`src/rtl/frag_fifo.sv`:
```
// frag_fifo: elastic fragment buffer between the sample-test stage and the
// z-buffer/frame-buffer writer. Fragments are held in a circular buffer and
// presented through a registered head stage with a valid/ready handshake.
// halt_RnnnnL drops early, at DEPTH-SKID entries, so that samples already in
// flight upstream still fit. A push arriving while full and not popping is
// dropped and latches the sticky ovfl_RnnH flag.
//
// Ports:
//   clk, rst            clock, asynchronous active-high reset
//   hit_R18S            fragment position (signed, AXIS components)
//   color_R18U          fragment color (COLORS channels)
//   hit_valid_R18H      push request
//   tri_first_R18H      fragment opens a new triangle
//   frag_ready_RnnH     downstream accepts the head fragment
//   frag_RnnS           head fragment position
//   frag_color_RnnU     head fragment color
//   frag_first_RnnH     head fragment opens a triangle
//   frag_valid_RnnH     head entry valid
//   halt_RnnnnL         0 = upstream must stall
//   ovfl_RnnH           sticky overflow error
//   count_RnnU          current occupancy
//
// Optional feature, macro FRAG_FIFO_TRI_CNT_EN:
//   tri_cnt_RnnU        fragments popped for the previous triangle
//   tri_cnt_valid_RnnH  one-cycle pulse qualifying tri_cnt_RnnU
module frag_fifo #(
  parameter int unsigned SIGFIG = 24,
  parameter int unsigned AXIS   = 3,
  parameter int unsigned COLORS = 3,
  parameter int unsigned DEPTH  = 16,
  parameter int unsigned SKID   = 4
) (
  input  logic                       clk,
  input  logic                       rst,
  input  logic signed [SIGFIG-1:0]   hit_R18S        [AXIS-1:0],
  input  logic        [SIGFIG-1:0]   color_R18U      [COLORS-1:0],
  input  logic                       hit_valid_R18H,
  input  logic                       tri_first_R18H,
  input  logic                       frag_ready_RnnH,
  output logic signed [SIGFIG-1:0]   frag_RnnS       [AXIS-1:0],
  output logic        [SIGFIG-1:0]   frag_color_RnnU [COLORS-1:0],
  output logic                       frag_first_RnnH,
  output logic                       frag_valid_RnnH,
  output logic                       halt_RnnnnL,
  output logic                       ovfl_RnnH,
  output logic [$clog2(DEPTH):0]     count_RnnU
`ifdef FRAG_FIFO_TRI_CNT_EN
  ,
  output logic [31:0]                tri_cnt_RnnU,
  output logic                       tri_cnt_valid_RnnH
`endif
);

  localparam int unsigned PW = $clog2(DEPTH);
  localparam int unsigned CW = PW + 1;

  // storage (contents are don't-care after reset)
  logic signed [SIGFIG-1:0] r_mem_hit   [DEPTH-1:0][AXIS-1:0];
  logic        [SIGFIG-1:0] r_mem_col   [DEPTH-1:0][COLORS-1:0];
  logic                     r_mem_first [DEPTH-1:0];

  logic [PW-1:0] r_wr_ptr;
  logic [PW-1:0] r_rd_ptr;
  logic [PW-1:0] w_rd_nxt;
  logic [CW-1:0] r_count;
  logic [CW-1:0] w_count_nxt;

  logic signed [SIGFIG-1:0] r_head_hit [AXIS-1:0];
  logic        [SIGFIG-1:0] r_head_col [COLORS-1:0];
  logic                     r_head_first;
  logic                     r_valid;
  logic                     r_halt_n;
  logic                     r_ovfl;

  logic signed [SIGFIG-1:0] w_head_hit [AXIS-1:0];
  logic        [SIGFIG-1:0] w_head_col [COLORS-1:0];
  logic                     w_head_first;

  logic w_full;
  logic w_pop;
  logic w_push;
  logic w_drop;
  logic w_bypass;

  assign w_full   = (r_count == CW'(DEPTH));
  assign w_pop    = r_valid && frag_ready_RnnH;
  assign w_push   = hit_valid_R18H && (!w_full || w_pop);
  assign w_drop   = hit_valid_R18H && w_full && !w_pop;
  assign w_rd_nxt = w_pop ? (r_rd_ptr + PW'(1)) : r_rd_ptr;
  // the slot the head moves to is being written this very cycle
  assign w_bypass = w_push && (r_wr_ptr == w_rd_nxt);

  // occupancy after this edge
  always_comb begin
    w_count_nxt = r_count;
    if (w_push && !w_pop) begin
      w_count_nxt = r_count + CW'(1);
    end else if (!w_push && w_pop) begin
      w_count_nxt = r_count - CW'(1);
    end
  end

  // next head entry: stored slot, or the incoming fragment when it lands there
  always_comb begin
    w_head_hit   = r_mem_hit[w_rd_nxt];
    w_head_col   = r_mem_col[w_rd_nxt];
    w_head_first = r_mem_first[w_rd_nxt];
    if (w_bypass) begin
      w_head_hit   = hit_R18S;
      w_head_col   = color_R18U;
      w_head_first = tri_first_R18H;
    end
  end

  // storage write
  always_ff @(posedge clk) begin
    if (w_push) begin
      r_mem_hit[r_wr_ptr]   <= hit_R18S;
      r_mem_col[r_wr_ptr]   <= color_R18U;
      r_mem_first[r_wr_ptr] <= tri_first_R18H;
    end
  end

  // pointers, occupancy, status flags
  always_ff @(posedge clk or posedge rst) begin
    if (rst) begin
      r_wr_ptr <= '0;
      r_rd_ptr <= '0;
      r_count  <= '0;
      r_valid  <= 1'b0;
      r_halt_n <= 1'b1;
      r_ovfl   <= 1'b0;
    end else begin
      if (w_push) r_wr_ptr <= r_wr_ptr + PW'(1);
      r_rd_ptr <= w_rd_nxt;
      r_count  <= w_count_nxt;
      r_valid  <= (w_count_nxt != '0);
      r_halt_n <= (w_count_nxt < CW'(DEPTH - SKID));
      if (w_drop) r_ovfl <= 1'b1;
    end
  end

  // registered head stage; holds while empty
  always_ff @(posedge clk or posedge rst) begin
    if (rst) begin
      for (int i = 0; i < int'(AXIS); i++)   r_head_hit[i] <= '0;
      for (int i = 0; i < int'(COLORS); i++) r_head_col[i] <= '0;
      r_head_first <= 1'b0;
    end else if (w_count_nxt != '0) begin
      r_head_hit   <= w_head_hit;
      r_head_col   <= w_head_col;
      r_head_first <= w_head_first;
    end
  end

  assign frag_RnnS       = r_head_hit;
  assign frag_color_RnnU = r_head_col;
  assign frag_first_RnnH = r_head_first;
  assign frag_valid_RnnH = r_valid;
  assign halt_RnnnnL     = r_halt_n;
  assign ovfl_RnnH       = r_ovfl;
  assign count_RnnU      = r_count;

`ifdef FRAG_FIFO_TRI_CNT_EN
  logic [31:0] r_tri_acc;
  logic [31:0] r_tri_cnt;
  logic        r_tri_pulse;
  logic        r_tri_seen;

  // per-triangle pop counter; the first triangle start after reset has no
  // predecessor to report
  always_ff @(posedge clk or posedge rst) begin
    if (rst) begin
      r_tri_acc   <= '0;
      r_tri_cnt   <= '0;
      r_tri_pulse <= 1'b0;
      r_tri_seen  <= 1'b0;
    end else begin
      r_tri_pulse <= 1'b0;
      if (w_pop) begin
        if (r_head_first) begin
          r_tri_acc  <= 32'd1;
          r_tri_seen <= 1'b1;
          if (r_tri_seen) begin
            r_tri_cnt   <= r_tri_acc;
            r_tri_pulse <= 1'b1;
          end
        end else begin
          r_tri_acc <= r_tri_acc + 32'd1;
        end
      end
    end
  end

  assign tri_cnt_RnnU       = r_tri_cnt;
  assign tri_cnt_valid_RnnH = r_tri_pulse;
`endif

endmodule

```
`config.mk`:
```
export PLATFORM = asap7
export DESIGN_NAME = frag_fifo
export DESIGN_NICKNAME = d
export VERILOG_FILES = /design/src/rtl/frag_fifo.sv
export SDC_FILE = /design/constraint.sdc
export NUM_CORES = 2
export LEC_CHECK = 0
export ABC_AREA = 1
export BUFFER_PORTS_ARGS = -buffer_cell BUFx2_ASAP7_75t_R
export CAP_MARGIN = 20
export CORE_UTILIZATION = 50
export CORNER = TC
export CTS_CLUSTER_DIAMETER = 10
export DETAILED_ROUTE_END_ITERATION = 7
export PLACE_DENSITY = 0.68
export SYNTH_ARGS = -nofsm -noshare
export SYNTH_HDL_FRONTEND = slang
export SYNTH_SLANG_ARGS = --single-unit
```
`constraint.sdc`:
```
# times in ps, capacitances in fF
create_clock -name clk -period 770 [get_ports clk]
set_input_delay 38.5 -clock clk [delete_from_list [all_inputs] [get_ports clk]]
set_output_delay 38.5 -clock clk [all_outputs]
set_load 1 [all_outputs]
```
==> reports/metrics.cfg <==
[status]
status=complete, but fails checks
violations=max-slew violations

[logic_synthesis]
synthCells=14400
ys.flop_type=DFFHQNx1
synth_fa_ha_area_share_pct=0
ys_seq_elements=2481
ys_top_cells_by_area=DFFHQNx1, OA21x2, NAND2x1
yosysSeqAreaShare_pct=39.7
synth_simple_gate_area_share_pct=15.9
synth_area_um2=1860
avgSynthCellArea_um2=0.129
synth_compound_area_share_pct=36.8
yosysMostFrequentCell=NAND2x1
yosys.area.top_type=DFFHQNx1
synth_top_area_share_pct=36.4
synth_cell_types=29
synth_comb_area_leader=compound AO/OA/AOI/OAI gates
ys_warn_count=1
synth_commonest_cells=NAND2x1, AO21x1, DFFHQNx1, OA21x2, AOI21x1
synth-xor-area-share_pct=0.0950
async_flop_share_pct=6.49

[clock_tree]
cts_tree=done
clock_path_buffers=4
clock-sinks=2481
cts_buffers=150
cts_setup_buffers=0
h-tree-depth=4
clock_latency_ps=125
clkTransAtPathRegs_ps=19
root_buffer=BUFx16f
post_cts_resized=0

[pwr]
peakVddDrop_mv=5.32
p_leak_nw=1640
power_density_nw_per_um2=11700

[grt]
grt_overflow=0
grt_pass1_wl_um=69500
grt_pass1_vias=115000
grt_use_total_pct=13.9
grt_max_degree=177

[sta]
slew_viol_final=229
hold_violations=0
rsz0062_at_grt=no
finalCritPeriodShare_pct=88.3
worst_slew_pin_slew_ps=437
skew_ps=11.1
slew_headroom_pct=-36.7
setup_viol=0
max_freq_mhz=1470
period_minus_slack_ps=680
layout_setup_ws_ps=90.4
finalSetupTns_ps=0

[floorplan]
coreArea_um2=3700
die-area_um2=3960
start_util_pct=50.2
die_h_um=62.9
ios=302
die_w_um=62.9
rows=225

[layout]
nFillCells=19200
n_antenna_cell=0
final_cells=15300
syn_to_final_growth_pct=6.27
drive_above_1_share_pct=24.8
fin_nets=14700

[drt]
vias_per_cell=8.77
first_iter_violations=2247
drc_errors=0
drt_wl_total_um=47400
wl_per_cell_um=3.09
drt_pass1_iterations=4
ant_nets=0
vias=134000

[setup_path]
cp.required_ps=868
crit_path_start=frag_valid_RnnH
cp-end-kind=flop
reg2reg_from=frag_valid_RnnH
crit_type=flop to flop
critPathMaxFanout=39
setup.worst_path.start_class=flop
cp.arrival_ps=778

[placement]
place_ws_ps=167
place_hpwl_um=24900
gp_congestion=0.562
dp_cells=14300
placement.io_buffers=301

[run]
drv_cap=0

[hold_path]
min-delay-start=hit_R18S[63]
hold_path_class=input pin to flop

cell type report:
cell class	count	area [µm²]	share of cell area (%)
clock buffer	228	78.2	3.97
clock inverter	40	7.33	0.372
inverter	612	27.0	1.37
multi-input combinational	9828	982	49.8
sequential	2481	738	37.4
tap	677	19.7	1.00
tie	161	7.04	0.357
timing repair buffer	1309	114	5.80
per-layer routing:
metal | global-route usage (%) | vias to the layer above | wire (µm)
M7 | 0 | - | 0
M6 | 0 | 0 | 41
M5 | 1.63 | 9 | 832
M4 | 2.50 | 636 | 5060
M3 | 28.2 | 8275 | 22900
M2 | 35.1 | 77200 | 18600
M1 | - | 48300 | -
through the flow:
stage               hold slack (ps)  instance area (µm²)  power, mW  util [%]
global route                   15.0                 1970       23.8      53.4
finish                         23.0                 1970       23.1      53.4
global placement               63.0                 1830       19.1      49.5
detailed placement             65.2                 1830       19.1      49.5
floorplan                      45.7                 1860       17.8         -
CTS                          0.0767                 1970       23.0      53.3
cell usage in the layout (no fill, tap or decap), types with 93 or more instances in the layout:
master / Yosys / final
DFFASRHQNx1: 161 / 161
NOR2x1: 447 / 446
BUFx24: 0 / 157
AOI21x1: 1608 / 1608
NAND2x1: 2360 / 2360
OA21x2: 2030 / 2030
TIEHIx1: 1 / 161
DFFHQNx1: 2320 / 2320
INVx1: 610 / 607
NOR3x1: 293 / 293
AO21x1: 2322 / 2322
OAI21x1: 733 / 733
BUFx3: 99 / 104
BUFx2: 1329 / 1070
BUFx6f: 9 / 93
power by group:
part | switching, mW | internal (mW) | leakage (nW)
clock | 1.48 | 2.30 | 132
sequential | 1.13 | 7.24 | 553
combinational | 5.87 | 5.11 | 950
critical path, stage by stage (launching register included):
cell and delay [ps]:
DFFASRHQNx1 100, INVx4 35, AOI21x1 18, AOI21x1 73, NAND2x2 36, NAND2x1 20, XOR2x2 31, NAND2x1 20
BUFx6f 32, BUFx10 45, BUFx24 37, NOR3x1 54, AOI21x1 21
logic make-up after synthesis:
kind of cell / count (synthesis)
AOI/OAI and AO/OA: 6693
xor gates and xnor gates: 11
other: 1
and+or+nand+nor: 3124
buffers and inverters: 2076
DFF: 2481
worst paths after layout:
| check | end | slack [ps] | depth (start not counted) |
|---|---|---|---|
| min in group asynchronous | frag_color_RnnU[5] | 26 | 7 |
| hold / removal | r_mem_hit[0][63] | 23 | 5 |
| setup reg to reg | frag_color_RnnU[14] | 90 | 12 |
| hold reg to reg | r_mem_col[8][22] | 65 | 2 |
| max in group asynchronous | halt_RnnnnL | 636 | 7 |
| setup / recovery | frag_color_RnnU[14] | 90 | 12 |
sequential cells by signal, summed over array words and instances, names as in the netlist:
signal / cells
frag_RnnS: 72
r_mem_col: 1152
count_RnnU: 5
r_mem_hit: 1152
frag_color_RnnU: 72
frag_valid_RnnH: 1
r_mem_first: 16
r_wr_ptr: 4
halt_RnnnnL: 1
ovfl_RnnH: 1
r_rd_ptr: 4
frag_first_RnnH: 1
timing repair:
| item | CTS | global route |
|---|---|---|
| hold buffers | 745 | 0 |
| endpoints found under the hold margin | 2578 | 0 |
| setup endpoints to repair | 0 | 0 |
No activity file was read; power rests on OpenSTA's default activity.
